[config.mk]
export PLATFORM = asap7
export DESIGN_NAME = timer_ctrl
export DESIGN_NICKNAME = d
export VERILOG_FILES = /design/src/rtl/timer_pkg.sv /design/src/rtl/tick_prescaler.sv /design/src/rtl/timer_ctrl.sv
export SDC_FILE = /design/constraint.sdc
export NUM_CORES = 1
export LEC_CHECK = 0
export ABC_CLOCK_PERIOD_IN_PS = 382
export BUFFER_PORTS_ARGS = -buffer_cell BUFx2_ASAP7_75t_R
export CORE_MARGIN = 1.2
export CORE_UTILIZATION = 42
export CORNER = BC
export DETAILED_ROUTE_END_ITERATION = 16
export PLACE_DENSITY = 0.67
export RECOVER_POWER = 100
export REMOVE_ABC_BUFFERS = 1
export SLEW_MARGIN = 20
export SYNTH_ARGS = -nofsm -noshare
export SYNTH_HDL_FRONTEND = slang
export SYNTH_HIERARCHICAL = 1
export SYNTH_MINIMUM_KEEP_SIZE = 0
export SYNTH_SLANG_ARGS = --single-unit
[constraint.sdc]
# times in ps, capacitances in fF
create_clock -name clk -period 382 [get_ports clk]
set_clock_uncertainty 20 [all_clocks]
set_input_delay 38.2 -clock clk [delete_from_list [all_inputs] [get_ports clk]]
set_output_delay 38.2 -clock clk [all_outputs]
set_load 0.5 [all_outputs]
[src/rtl/timer_pkg.sv]
// rtl/timer_pkg.sv - shared types and constants for the two-digit timer controller
package timer_pkg;

  // Controller state, 2-bit encoding
  typedef enum logic [1:0] {
    ST_IDLE    = 2'd0,
    ST_RUN     = 2'd1,
    ST_PAUSE   = 2'd2,
    ST_EXPIRED = 2'd3
  } state_t;

  // Counting direction as sampled from up_down
  localparam logic DIR_UP   = 1'b0;
  localparam logic DIR_DOWN = 1'b1;

  // Two display digits give 0..99
  localparam int unsigned DEFAULT_MAX_COUNT = 99;

  // Clamp an 8-bit preset to the count range (unsigned compare)
  function automatic logic [7:0] sat_count(input logic [7:0] val, input logic [7:0] max_val);
    return (val > max_val) ? max_val : val;
  endfunction

endpackage

[src/rtl/tick_prescaler.sv]
// rtl/tick_prescaler.sv - divides clk down to one terminal-count pulse every TICK_DIV enabled cycles
module tick_prescaler #(
  parameter int unsigned TICK_DIV = 50_000_000
) (
  input  logic clk,
  input  logic reset,
  input  logic enable,
  input  logic clear,
  output logic tc
);

  localparam int unsigned CNT_W = $clog2(TICK_DIV);
  localparam logic [CNT_W-1:0] LAST = CNT_W'(TICK_DIV - 1);

  logic [CNT_W-1:0] cnt_q;
  logic [CNT_W-1:0] cnt_d;

  // Terminal count is only meaningful while the counter is advancing
  assign tc = enable && (cnt_q == LAST);

  // Next prescaler value: clear wins, disabled holds the partial period
  always_comb begin
    cnt_d = cnt_q;
    if (clear) begin
      cnt_d = '0;
    end else if (enable) begin
      cnt_d = (cnt_q == LAST) ? '0 : cnt_q + 1'b1;
    end
  end

  // Prescaler register
  always_ff @(posedge clk or negedge reset) begin
    if (!reset) begin
      cnt_q <= '0;
    end else begin
      cnt_q <= cnt_d;
    end
  end

endmodule

[src/rtl/timer_ctrl.sv]
// rtl/timer_ctrl.sv - run/pause/expire controller and count register for the 0..99 timer
module timer_ctrl
  import timer_pkg::*;
#(
  parameter int unsigned TICK_DIV  = 50_000_000,
  parameter int unsigned MAX_COUNT = DEFAULT_MAX_COUNT
) (
  input  logic       clk,
  input  logic       reset,
  input  logic       start_stop,
  input  logic       clear,
  input  logic       preset_load,
  input  logic [7:0] preset_val,
  input  logic       up_down,
  output logic [7:0] count,
  output logic       tick,
  output logic       running,
  output logic       paused,
  output logic       expired
);

  localparam logic [7:0] MAX_C = 8'(MAX_COUNT);

  state_t     state_q;
  state_t     state_d;
  logic [7:0] count_q;
  logic [7:0] count_d;
  logic       dir_q;
  logic       dir_d;
  logic       tick_q;
  logic       tick_d;

  logic       ps_enable;
  logic       ps_clear;
  logic       ps_tc;
  logic [7:0] stepped;
  logic       hit_zero;

  // The prescaler advances on every RUN cycle, including the edge that pauses,
  // and is held at zero whenever no count is in progress.
  assign ps_enable = (state_q == ST_RUN);
  assign ps_clear  = clear || (state_q == ST_IDLE) || (state_q == ST_EXPIRED);

  tick_prescaler #(
    .TICK_DIV (TICK_DIV)
  ) u_prescaler (
    .clk    (clk),
    .reset  (reset),
    .enable (ps_enable),
    .clear  (ps_clear),
    .tc     (ps_tc)
  );

  // Count value after one step in the latched direction
  always_comb begin
    stepped  = count_q;
    hit_zero = 1'b0;
    if (dir_q == DIR_UP) begin
      stepped = (count_q >= MAX_C) ? 8'd0 : count_q + 8'd1;
    end else begin
      stepped  = (count_q == 8'd0) ? 8'd0 : count_q - 8'd1;
      hit_zero = (count_q <= 8'd1);
    end
  end

  // Next-state, count and tick decode; clear > start_stop > preset_load
  always_comb begin
    state_d = state_q;
    count_d = count_q;
    dir_d   = dir_q;
    tick_d  = 1'b0;
    case (state_q)
      ST_IDLE: begin
        if (clear) begin
          count_d = 8'd0;
        end else if (start_stop) begin
          // A countdown from zero has nothing to do
          if (!((up_down == DIR_DOWN) && (count_q == 8'd0))) begin
            dir_d   = up_down;
            state_d = ST_RUN;
          end
        end else if (preset_load) begin
          count_d = sat_count(preset_val, MAX_C);
        end
      end
      ST_RUN: begin
        if (clear) begin
          state_d = ST_IDLE;
          count_d = 8'd0;
        end else begin
          if (ps_tc) begin
            count_d = stepped;
            tick_d  = 1'b1;
            if (hit_zero) begin
              state_d = ST_EXPIRED;
            end
          end
          // Reaching zero on the same edge takes precedence over pausing
          if (start_stop && !(ps_tc && hit_zero)) begin
            state_d = ST_PAUSE;
          end
        end
      end
      ST_PAUSE: begin
        if (clear) begin
          state_d = ST_IDLE;
          count_d = 8'd0;
        end else if (start_stop) begin
          state_d = ST_RUN;
        end
      end
      ST_EXPIRED: begin
        count_d = 8'd0;
        if (clear || start_stop) begin
          state_d = ST_IDLE;
        end
      end
      default: begin
        state_d = ST_IDLE;
        count_d = 8'd0;
      end
    endcase
  end

  // Controller registers
  always_ff @(posedge clk or negedge reset) begin
    if (!reset) begin
      state_q <= ST_IDLE;
      count_q <= 8'd0;
      dir_q   <= DIR_UP;
      tick_q  <= 1'b0;
    end else begin
      state_q <= state_d;
      count_q <= count_d;
      dir_q   <= dir_d;
      tick_q  <= tick_d;
    end
  end

  assign count   = count_q;
  assign tick    = tick_q;
  assign running = (state_q == ST_RUN);
  assign paused  = (state_q == ST_PAUSE);
  assign expired = (state_q == ST_EXPIRED);

endmodule

Word level (Yosys, flattened, before mapping)
Cells that the tools add are included.
{"block": "op_classes", "reduce_logical": 14, "eq_ne": 15, "muxes": 29, "addsub": 3, "magnitude_cmp": 3, "bitwise_logic": 2}
{"op": "8-bit two-way mux", "count": 10}
{"op": "26-bit two-way mux", "count": 3}
{"op": "8-bit one-hot mux with 4 select lines", "count": 1}
{"op": "26-bit by 1-bit adder with 26-bit output, second input constant", "count": 1}
{"op": "26-bit equality test, second input constant", "count": 1}
{"op": "2-bit two-way mux", "count": 10}
{"op": "3-bit inequality test, second input constant", "count": 4}
{"op": "8-bit by 1-bit adder with 8-bit output, second input constant", "count": 1}
{"op": "8-bit by 7-bit >= comparator with 1-bit output, second input constant", "count": 1}
{"op": "8-bit by 7-bit greater-than comparator with 1-bit output, second input constant", "count": 1}
{"op": "8-bit by 1-bit less-or-equal comparator with 1-bit output, second input constant", "count": 1}
{"op": "8-bit zero test", "count": 1}
{"op": "2-bit inequality test, second input constant", "count": 4}
{"op": "4-bit inequality test, second input constant", "count": 2}
{"op": "2-bit one-hot mux with 4 select lines", "count": 1}
{"op": "4-bit AND reduction", "count": 2}
{"op": "8-bit by 1-bit subtractor with 8-bit output, second input constant", "count": 1}
{"op": "7-bit AND reduction", "count": 1}
{"op": "2-bit equality test, second input constant", "count": 2}
{"op": "1-bit logical AND", "count": 4}
{"op": "1-bit two-way mux", "count": 4}
{"op": "1-bit logical OR", "count": 3}
{"op": "2-bit by 1-bit equality test with 1-bit output, second input constant", "count": 1}
{"op": "2-bit zero test", "count": 1}
{"op": "other kinds (4)", "count": 5}
{"block": "totals", "word_cells": 71, "inputBits": 14, "ff_bits": 38, "output_inout_bits": 12}

Longest topological paths before layout
Gate-level depths: netlist of run 1.
{"block": "depth", "ltp_word": 8, "mapped_depth": 10}

Hierarchy
Netlist of run 1, hierarchy kept.
{"module": "tick_prescaler", "area_per_inst_um2": 20.762, "cells_per_inst": 134, "seq_area_each_um2": 9.856, "instances": 1}
{"module": "timer_ctrl", "area_per_inst_um2": 16.067, "cells_per_inst": 131, "seq_area_each_um2": 4.549, "instances": 1}

Worst setup path before layout of run 1
No wires, ideal clock.
{"block": "synth_path", "kind": "register to register", "start": "register state_q[0]", "end": "register u_prescaler.cnt_q[15]", "required_time_ps": 347.5, "n_path_buf": 2, "path_slack_ps": 91.1, "arrival_time_ps": 256.3, "stages_incl_launch_ff": 11, "path_cell_list": "DFFASRHQNx1 -> BUFx3 -> INVx1 -> AND2x2 -> OAI21x1 -> NOR2x1 -> OR3x1 -> BUFx3 -> OR4x1 -> XOR2x2 -> AND2x4"}
{"item": "start, declared", "line": "timer_ctrl.sv:24", "text": "state_t state_q;"}
{"item": "start signal, assigned", "line": "timer_ctrl.sv:133", "text": "state_q <= state_d;"}
{"item": "2-bit by 1-bit equality test with 1-bit output"}
{"item": "net running", "line": "timer_ctrl.sv:17", "text": "output logic running,"}
{"item": "2-bit nonzero test (no source line)"}
{"item": "end signal, assigned", "line": "tick_prescaler.sv:36", "text": "cnt_q <= cnt_d;"}
{"item": "end, declared", "line": "tick_prescaler.sv:15", "text": "logic [CNT_W-1:0] cnt_q;"}
The timed path passes the listed nets, and every way through them passes these cells.
A chain may end at the register's enable or synchronous reset.

Worst setup path in the final report of run 1
{"block": "layout_path", "start": "register state_q[0]", "end": "register u_prescaler.cnt_q[15]"}
{"block": "layout_via", "elab_chain_len": 4}
{"item": "2-bit zero test", "line": "timer_ctrl.sv:42", "text": "assign ps_clear = clear || (state_q == ST_IDLE) || (state_q == ST_EXPIRED);"}
{"item": "1-bit logical OR", "line": "timer_ctrl.sv:42"}
{"item": "1-bit logical OR *", "line": "timer_ctrl.sv:42"}
{"item": "net ps_clear", "line": "timer_ctrl.sv:34", "text": "logic ps_clear;"}
{"item": "26-bit two-way mux / 2-bit nonzero test (equally long branches)"}
Mark *: on every way through the listed nets, which the timed path passes. The rest lies on a longest branch.

==> qor.json, run 1 <==
{
  "synth_warnings": {"value": 33},
  "postRouteAntennaNets": {"value": 0},
  "hold_path.class": {"value": "in2async"},
  "die_w": {"value": 11.8, "unit": "µm"},
  "dieHeight": {"value": 11.8, "unit": "µm"},
  "r2r.worst_path.cells": {"value": 8},
  "postPlaceCellArea": {"value": 41.1, "unit": "µm²"},
  "final_critical_path_setup_slack": {"value": 56.8, "unit": "ps"},
  "postSynthRegisterBits": {"value": 38},
  "design.die.area": {"value": 138, "unit": "µm²"},
  "postSynthCellCount": {"value": 265},
  "nets": {"value": 336},
  "timing.critical_path.to": {"value": "u_prescaler/cnt_q[15]$_DFFE_PN0P_"},
  "synthesis_to_layout_area_growth": {"value": 13.1, "unit": "%"},
  "timing.fmax": {"value": 3070, "unit": "MHz"},
  "most-common-layout-cells": {"value": "38 x DFFASRHQNx1_ASAP7_75t_R, 38 x TIEHIx1_ASAP7_75t_R, 30 x BUFx2_ASAP7_75t_R"},
  "post_drt_via_cell_ratio": {"value": 6.84},
  "worstPathRequired": {"value": 389, "unit": "ps"},
  "worstSkewPairLatency": {"value": 39, "unit": "ps"},
  "setup_violators_final": {"value": 0},
  "syn_area_per_cell": {"value": 0.139, "unit": "µm²"},
  "post-route-period-util": {"value": 85.1, "unit": "%"},
  "detail_route.iter0.violations": {"value": 91},
  "timing.rr.start": {"value": "state_q[0]$_DFFE_PN0P_"},
  "dr_wl_m3": {"value": 324, "unit": "µm"},
  "placement.setup.worst_slack": {"value": 62.7, "unit": "ps"},
  "period_minus_slack": {"value": 325, "unit": "ps"},
  "critical_path_arrival": {"value": 332, "unit": "ps"},
  "clock-root-buffer": {"value": "BUFx2_ASAP7_75t_R"},
  "final-max-slew-violation-count": {"value": 0},
  "finalWeightedCongestion": {"value": 0.542},
  "num_vias": {"value": 2669},
  "grt_pass1_vias": {"value": 2350},
  "post_drt_wl_per_cell": {"value": 1.81, "unit": "µm"},
  "grt_max_degree": {"value": 39},
  "critical_path.endpoint_type": {"value": "flop"},
  "finalHoldWorstSlack": {"value": -2.71, "unit": "ps"},
  "regToRegEndpoint": {"value": "u_prescaler/cnt_q[15]$_DFFE_PN0P_"},
  "floorplan_core_area": {"value": 85.3, "unit": "µm²"},
  "tritoncts_clock_tree": {"value": "built"},
  "final_routed_drc_violation_total": {"value": 0},
  "power_per_cell_area": {"value": 12500, "unit": "nW/µm²"},
  "post-cts-setup-buffer-count": {"value": 0},
  "synth.distinct_cells": {"value": 32},
  "timing_hold_violations_final": {"value": 6},
  "slew_headroom": {"value": 56.4, "unit": "%"},
  "row_count": {"value": 34},
  "first_pass_grt_wire_length": {"value": 1.15, "unit": "mm"},
  "r2r_setup_slack": {"value": 57, "unit": "ps"},
  "holdBufCountCts": {"value": 0},
  "io_pins": {"value": 26},
  "port_buffers": {"value": 25},
  "netlist_area": {"value": 36.8, "unit": "µm²"},
  "seq_area_frac_synth": {"value": 39.1, "unit": "%"},
  "floorplan.initialDensity": {"value": 43.2, "unit": "%"},
  "n_fill_cell": {"value": 457},
  "antenna_cells": {"value": 0},
  "setup.worst_path.start_class": {"value": "flop"},
  "cts_resized": {"value": 0},
  "critPathLaunch": {"value": "state_q[0]$_DFFE_PN0P_"},
  "cts.sink_count": {"value": 38},
  "final_layout_size_suffix_gt1_share": {"value": 28.6, "unit": "%"},
  "max-cap-violations": {"value": 0},
  "grt_ovf": {"value": 0},
  "path_clk_slew": {"value": 27, "unit": "ps"},
  "top_layer": {"value": "M5"},
  "setup_tns": {"value": 0, "unit": "ps"},
  "drt_wl_total": {"value": 706, "unit": "µm"},
  "worstSetupPathType": {"value": "reg2reg"},
  "grt_setup_unrepaired": {"value": "no"},
  "clock_tree.buffer_depth": {"value": 2},
  "failed_checks": {"value": "negative hold slack"},
  "run_status": {"value": "finished with violations"},
  "crit_fanout": {"value": 12},
  "route.layer.m2.wl": {"value": 305, "unit": "µm"},
  "wl_m4": {"value": 61, "unit": "µm"},
  "detailed_place_hpwl": {"value": 521, "unit": "µm"},
  "fin_area": {"value": 41.7, "unit": "µm²"},
  "grt_use_total": {"value": 6.32, "unit": "%"},
  "tritoncts_buffer_count": {"value": 5},
  "number_of_iterations_in_the_first_detailed_routing_pass": {"value": 2},
  "worstMarginPinSlew": {"value": 140, "unit": "ps"},
  "ir_drop": {"value": 3.03, "unit": "mV"},
  "utilization": {"value": 48.9, "unit": "%"},
  "htreeDepth": {"value": 2},
  "power_leakage": {"value": 19.4, "unit": "nW"}
}
==> metrics by stage <==
step	instances	total power, mW
final	390	0.519
after floorplan	290	0.389
after CTS	390	0.520
after global routing	390	0.540
after detailed placement	383	0.441
after global placement	383	0.441
==> worst max-delay path, stage by stage, from the launching register on <==
cell and delay [ps]:
DFFASRHQNx1_ASAP7_75t_R 64, INVx1_ASAP7_75t_R 21, AND2x2_ASAP7_75t_R 28, OAI21x1_ASAP7_75t_R 23, NOR2x1_ASAP7_75t_R 26, OR3x1_ASAP7_75t_R 49
OR4x1_ASAP7_75t_R 37, XOR2x2_ASAP7_75t_R 27, AND2x4_ASAP7_75t_R 13
==> cell usage after synthesis <==
cell / n / share of area [%]
XOR2x2_ASAP7_75t_R: 12 / 5.2
AO32x1_ASAP7_75t_R: 2 / 0.63
AND3x1_ASAP7_75t_R: 23 / 5.5
AND4x2_ASAP7_75t_R: 3 / 0.95
OR3x1_ASAP7_75t_R: 20 / 4.8
AOI211x1_ASAP7_75t_R: 2 / 0.95
NOR3x1_ASAP7_75t_R: 1 / 0.44
OAI21x1_ASAP7_75t_R: 7 / 2.2
AND2x2_ASAP7_75t_R: 16 / 3.8
OA22x2_ASAP7_75t_R: 1 / 0.40
BUFx6f_ASAP7_75t_R: 3 / 1.2
BUFx2_ASAP7_75t_R: 2 / 0.40
AND2x4_ASAP7_75t_R: 1 / 0.40
AND5x1_ASAP7_75t_R: 4 / 1.3
OR5x1_ASAP7_75t_R: 8 / 2.5
AOI21x1_ASAP7_75t_R: 4 / 1.3
INVx1_ASAP7_75t_R: 22 / 2.6
DFFASRHQNx1_ASAP7_75t_R: 38 / 39
TIEHIx1_ASAP7_75t_R: 2 / 0.24
XNOR2x2_ASAP7_75t_R: 4 / 1.7
AND4x1_ASAP7_75t_R: 4 / 1.1
BUFx4f_ASAP7_75t_R: 1 / 0.32
XNOR2x1_ASAP7_75t_R: 2 / 0.95
OA21x2_ASAP7_75t_R: 14 / 3.9
AO21x1_ASAP7_75t_R: 6 / 1.4
BUFx3_ASAP7_75t_R: 5 / 1.2
NOR2x1_ASAP7_75t_R: 12 / 2.9
OR4x1_ASAP7_75t_R: 17 / 4.7
OA211x2_ASAP7_75t_R: 6 / 1.9
OR2x2_ASAP7_75t_R: 5 / 1.2
AO221x1_ASAP7_75t_R: 4 / 1.6
NAND2x1_ASAP7_75t_R: 14 / 3.3
==> state kept, by name, summed over array words and instances, names as in the netlist <==
name,cells
state_q,2
count,8
dir_q,1
u_prescaler/cnt_q,26
tick,1
==> layout make-up <==
class                   count  area, µm²  share of cell area [%]
inverters                  22      0.962                    2.31
well taps                  68       1.98                    4.76
clock buffers               6      0.539                    1.30
multi-input cells         192       20.2                    48.5
tie cells                  38       1.66                    3.99
flip-flops and latches     38       14.4                    34.6
repair buffers             25       1.82                    4.38
clock inverters             1     0.0729                   0.175
==> power breakdown <==
group | total (mW) | internal [mW] | switching [mW]
clock network | 0.0805 | 0.0310 | 0.0495
logic | 0.266 | 0.131 | 0.135
registers | 0.173 | 0.122 | 0.0502
==> routing by layer <==
metal	vias up	GRT usage, %
M1	1025	-
M2	1508	15.7
M3	124	11.8
M4	12	2.01
M5	0	1.35
M6	0	0
M7	-	0
==> worst min-delay path by stage <==
stage,start,endpoint,slack (ps),depth (start not counted)
2_1_floorplan,reset,count[0]$_DFFE_PN0P_,1,0
3_3_place_gp,u_prescaler/cnt_q[6]$_DFFE_PN0P_,u_prescaler/cnt_q[6]$_DFFE_PN0P_,31,2
3_5_place_dp,u_prescaler/cnt_q[6]$_DFFE_PN0P_,u_prescaler/cnt_q[6]$_DFFE_PN0P_,32,2
4_1_cts,preset_val[4],count[4]$_DFFE_PN0P_,2,3
5_1_grt,reset,count[7]$_DFFE_PN0P_,0.3,1
6_report,reset,count[0]$_DFFE_PN0P_,-3,1
==> kinds of logic after synthesis <==
family          share of synthesized area [%]
simple gates                             32.8
compound gates                           14.3
flops                                    39.1
buf+inv                                  5.70
xor+xnor                                 7.92
other cells                             0.238
Note: power is estimated with default switching activity, not from simulation.
==> run 2, diff against run 1 <==
CORE_MARGIN = 1   (was 1.2)
CTS_BUF_LIST = BUFx16f_ASAP7_75t_R   (was unset)
==> run 2 against run 1 <==
Against the previous run:
- the flow now finishes without violations
- setup slack improved by 2.9 ps
- first-iteration DRC count increased by 44%
- global-route usage increased by 0.63 points
- final cell count increased by 0.26%
- flip-flop and latch count unchanged
- combinational power about the same
- wire length decreased by 0.42%
- critical path type unchanged
- count of clock-buffer cells in the layout decreased by 1
- sequential power about the same
- non-clock buffer count unchanged
==> qor.json, run 2 (synthesis gave the netlist of run 1 again) <==
{
  "design.die.area": {"value": 129, "unit": "µm²", "change": "-6.7%"},
  "grt_setup_unrepaired": {"value": "no"},
  "final-max-slew-violation-count": {"value": 0, "change": "unchanged"},
  "worstSetupPathType": {"value": "reg2reg"},
  "grt_max_degree": {"value": 39, "change": "unchanged"},
  "floorplan.initialDensity": {"value": 43.2, "unit": "%", "change": "unchanged"},
  "post_drt_wl_per_cell": {"value": 1.80, "unit": "µm", "change": "-0.68%"},
  "die_w": {"value": 11.4, "unit": "µm", "change": "-3.4%"},
  "htreeDepth": {"value": 2, "change": "unchanged"},
  "number_of_iterations_in_the_first_detailed_routing_pass": {"value": 4, "change": "+2"},
  "grt_pass1_vias": {"value": 2422, "change": "+3.1%"},
  "final_layout_size_suffix_gt1_share": {"value": 28.8, "unit": "%", "change": "+0.22 points"},
  "most-common-layout-cells": {"value": "38 x DFFASRHQNx1_ASAP7_75t_R, 38 x TIEHIx1_ASAP7_75t_R, 25 x BUFx2_ASAP7_75t_R"},
  "period_minus_slack": {"value": 322, "unit": "ps", "change": "-2.95 ps"},
  "tritoncts_clock_tree": {"value": "built"},
  "path_cells": {"value": "INVx1 -> AND2x2 -> OAI21x1 -> NOR2x1 -> OR3x1 -> OR4x1 -> XOR2x2 -> AND2x4"},
  "antenna_cells": {"value": 0, "change": "unchanged"},
  "postPlaceCellArea": {"value": 41.1, "unit": "µm²", "change": "unchanged"},
  "drt_wl_total": {"value": 703, "unit": "µm", "change": "-0.42%"},
  "hold_path.class": {"value": "in2async"},
  "ir_drop": {"value": 3.52, "unit": "mV", "change": "+16%"},
  "largest-register": {"value": "u_prescaler/cnt_q"},
  "timing.critical_path.max_delay_family": {"value": "simple AND/OR/NAND/NOR gates"},
  "path_clk_slew": {"value": 9, "unit": "ps", "change": "-17 ps"},
  "setup_tns": {"value": 0, "unit": "ps", "change": "unchanged"},
  "row_count": {"value": 34, "change": "unchanged"},
  "final_critical_path_setup_slack": {"value": 59.7, "unit": "ps", "change": "+2.95 ps"},
  "clock-root-buffer": {"value": "BUFx16f_ASAP7_75t_R"},
  "cts.sink_count": {"value": 38, "change": "unchanged"},
  "post-route-period-util": {"value": 84.4, "unit": "%", "change": "-0.77 points"},
  "tritoncts_buffer_count": {"value": 5, "change": "unchanged"},
  "post_drt_via_cell_ratio": {"value": 7.04, "change": "+2.9%"},
  "detailed_place_hpwl": {"value": 516, "unit": "µm", "change": "-1.1%"},
  "final_routed_drc_violation_total": {"value": 0, "change": "unchanged"},
  "max-cap-violations": {"value": 0, "change": "unchanged"},
  "num_vias": {"value": 2754, "change": "+3.2%"},
  "timing_hold_violations_final": {"value": 0, "change": "-6"},
  "port_buffers": {"value": 25, "change": "unchanged"},
  "grt_use_total": {"value": 6.94, "unit": "%", "change": "+0.63 points"},
  "worstSkewPairLatency": {"value": 32, "unit": "ps", "change": "-7 ps"},
  "critical_path.slowest_cell": {"value": "DFFASRHQNx1_ASAP7_75t_R"},
  "placement.setup.worst_slack": {"value": 62.9, "unit": "ps", "change": "+0.199 ps"},
  "largest_reg_flops": {"value": 26, "change": "unchanged"},
  "critical_path.max_stage_delay": {"value": 60, "unit": "ps", "change": "-4 ps"},
  "holdBufCountCts": {"value": 0, "change": "unchanged"},
  "power_leakage": {"value": 20.7, "unit": "nW", "change": "+6.8%"},
  "power_per_cell_area": {"value": 14600, "unit": "nW/µm²", "change": "+17%"},
  "first_pass_grt_wire_length": {"value": 1.15, "unit": "mm", "change": "+0.26%"},
  "timing.fmax": {"value": 3100, "unit": "MHz", "change": "+0.91%"},
  "utilization": {"value": 50.2, "unit": "%", "change": "+1.4 points"},
  "clock_tree.buffer_depth": {"value": 2, "change": "unchanged"},
  "postRouteAntennaNets": {"value": 0, "change": "unchanged"},
  "post-cts-setup-buffer-count": {"value": 0, "change": "unchanged"},
  "setup.worst_path.start_class": {"value": "flop"},
  "crit_fanout": {"value": 12, "change": "unchanged"},
  "worstMarginPinSlew": {"value": 132, "unit": "ps", "change": "-7.29 ps"},
  "run_status": {"value": "complete, no violations"},
  "synthesis_to_layout_area_growth": {"value": 16.3, "unit": "%"},
  "r2r_setup_slack": {"value": 60, "unit": "ps", "change": "+3 ps"},
  "critical_path.endpoint_type": {"value": "flop"},
  "cts_resized": {"value": 0, "change": "unchanged"},
  "grt_ovf": {"value": 0, "change": "unchanged"},
  "critical_path_arrival": {"value": 321, "unit": "ps", "change": "-11 ps"},
  "finalWeightedCongestion": {"value": 0.527, "change": "-2.8%"},
  "critical_path_buffers_and_inverters": {"value": 1, "change": "unchanged"},
  "setup_violators_final": {"value": 0, "change": "unchanged"},
  "worstPathRequired": {"value": 380, "unit": "ps", "change": "-8 ps"},
  "dieHeight": {"value": 11.4, "unit": "µm", "change": "-3.4%"},
  "fin_area": {"value": 42.8, "unit": "µm²", "change": "+2.8%"},
  "detail_route.iter0.violations": {"value": 131, "change": "+44%"},
  "n_fill_cell": {"value": 457, "change": "unchanged"},
  "io_pins": {"value": 26, "change": "unchanged"},
  "slew_headroom": {"value": 58.6, "unit": "%", "change": "+2.3 points"},
  "nets": {"value": 336, "change": "unchanged"},
  "floorplan_core_area": {"value": 85.3, "unit": "µm²", "change": "unchanged"}
}
[run 2: cell types whose count changed in the layout (fill, tap and decap cells not counted)]
cell,delta
BUFx16f_ASAP7_75t_R,+5
BUFx2_ASAP7_75t_R,-5
INVx2_ASAP7_75t_R,+3
BUFx8_ASAP7_75t_R,-1
INVx3_ASAP7_75t_R,-1
[run 2: area by class of cell]
type,instances,area [µm²],share of cell area [%]
Clock buffer,5,1.60,3.75
Clock inverter,3,0.175,0.409
Inverter,22,0.962,2.25
Multi-Input combinational cell,192,20.2,47.2
Sequential cell,38,14.4,33.6
Tap cell,68,1.98,4.63
Tie cell,38,1.66,3.88
Timing Repair Buffer,25,1.82,4.26
[run 2: final timing paths]
path,start,end,cells after the start
min in group clk,preset_val[4],count[4]$_DFFE_PN0P_,3
max in group asynchronous,reset,u_prescaler/cnt_q[5]$_DFFE_PN0P_,1
setup reg to reg,state_q[0]$_DFFE_PN0P_,u_prescaler/cnt_q[15]$_DFFE_PN0P_,8
setup / recovery,state_q[0]$_DFFE_PN0P_,u_prescaler/cnt_q[15]$_DFFE_PN0P_,8
hold reg to reg,u_prescaler/cnt_q[4]$_DFFE_PN0P_,u_prescaler/cnt_q[4]$_DFFE_PN0P_,2
hold / removal,reset,u_prescaler/cnt_q[0]$_DFFE_PN0P_,1
[run 2: layer usage]
metal | routed length [µm] | global-route usage (%) | vias to the layer above
M4 | 60 | 1.79 | 26
M5 | 21 | 1.59 | 0
M6 | 0 | 0 | 0
M7 | 0 | 0 | -
M3 | 325 | 12.6 | 145
M1 | - | - | 1027
M2 | 295 | 18.1 | 1556
[run 2: where the power goes]
part / internal (mW) / switching, mW / total (mW)
combinational: 0.131 / 0.135 / 0.265
clock: 0.121 / 0.0629 / 0.184
sequential: 0.124 / 0.0510 / 0.175
total: 0.376 / 0.248 / 0.625
[run 2: through the flow]
step / hold slack [ps] / total power [mW] / cells
after floorplan: 1.30 / 0.389 / 290
after global placement: 31.1 / 0.440 / 383
after detailed placement: 32.1 / 0.441 / 383
after CTS: 12.1 / 0.626 / 391
after global routing: 12.8 / 0.648 / 391
final: 9.10 / 0.625 / 391
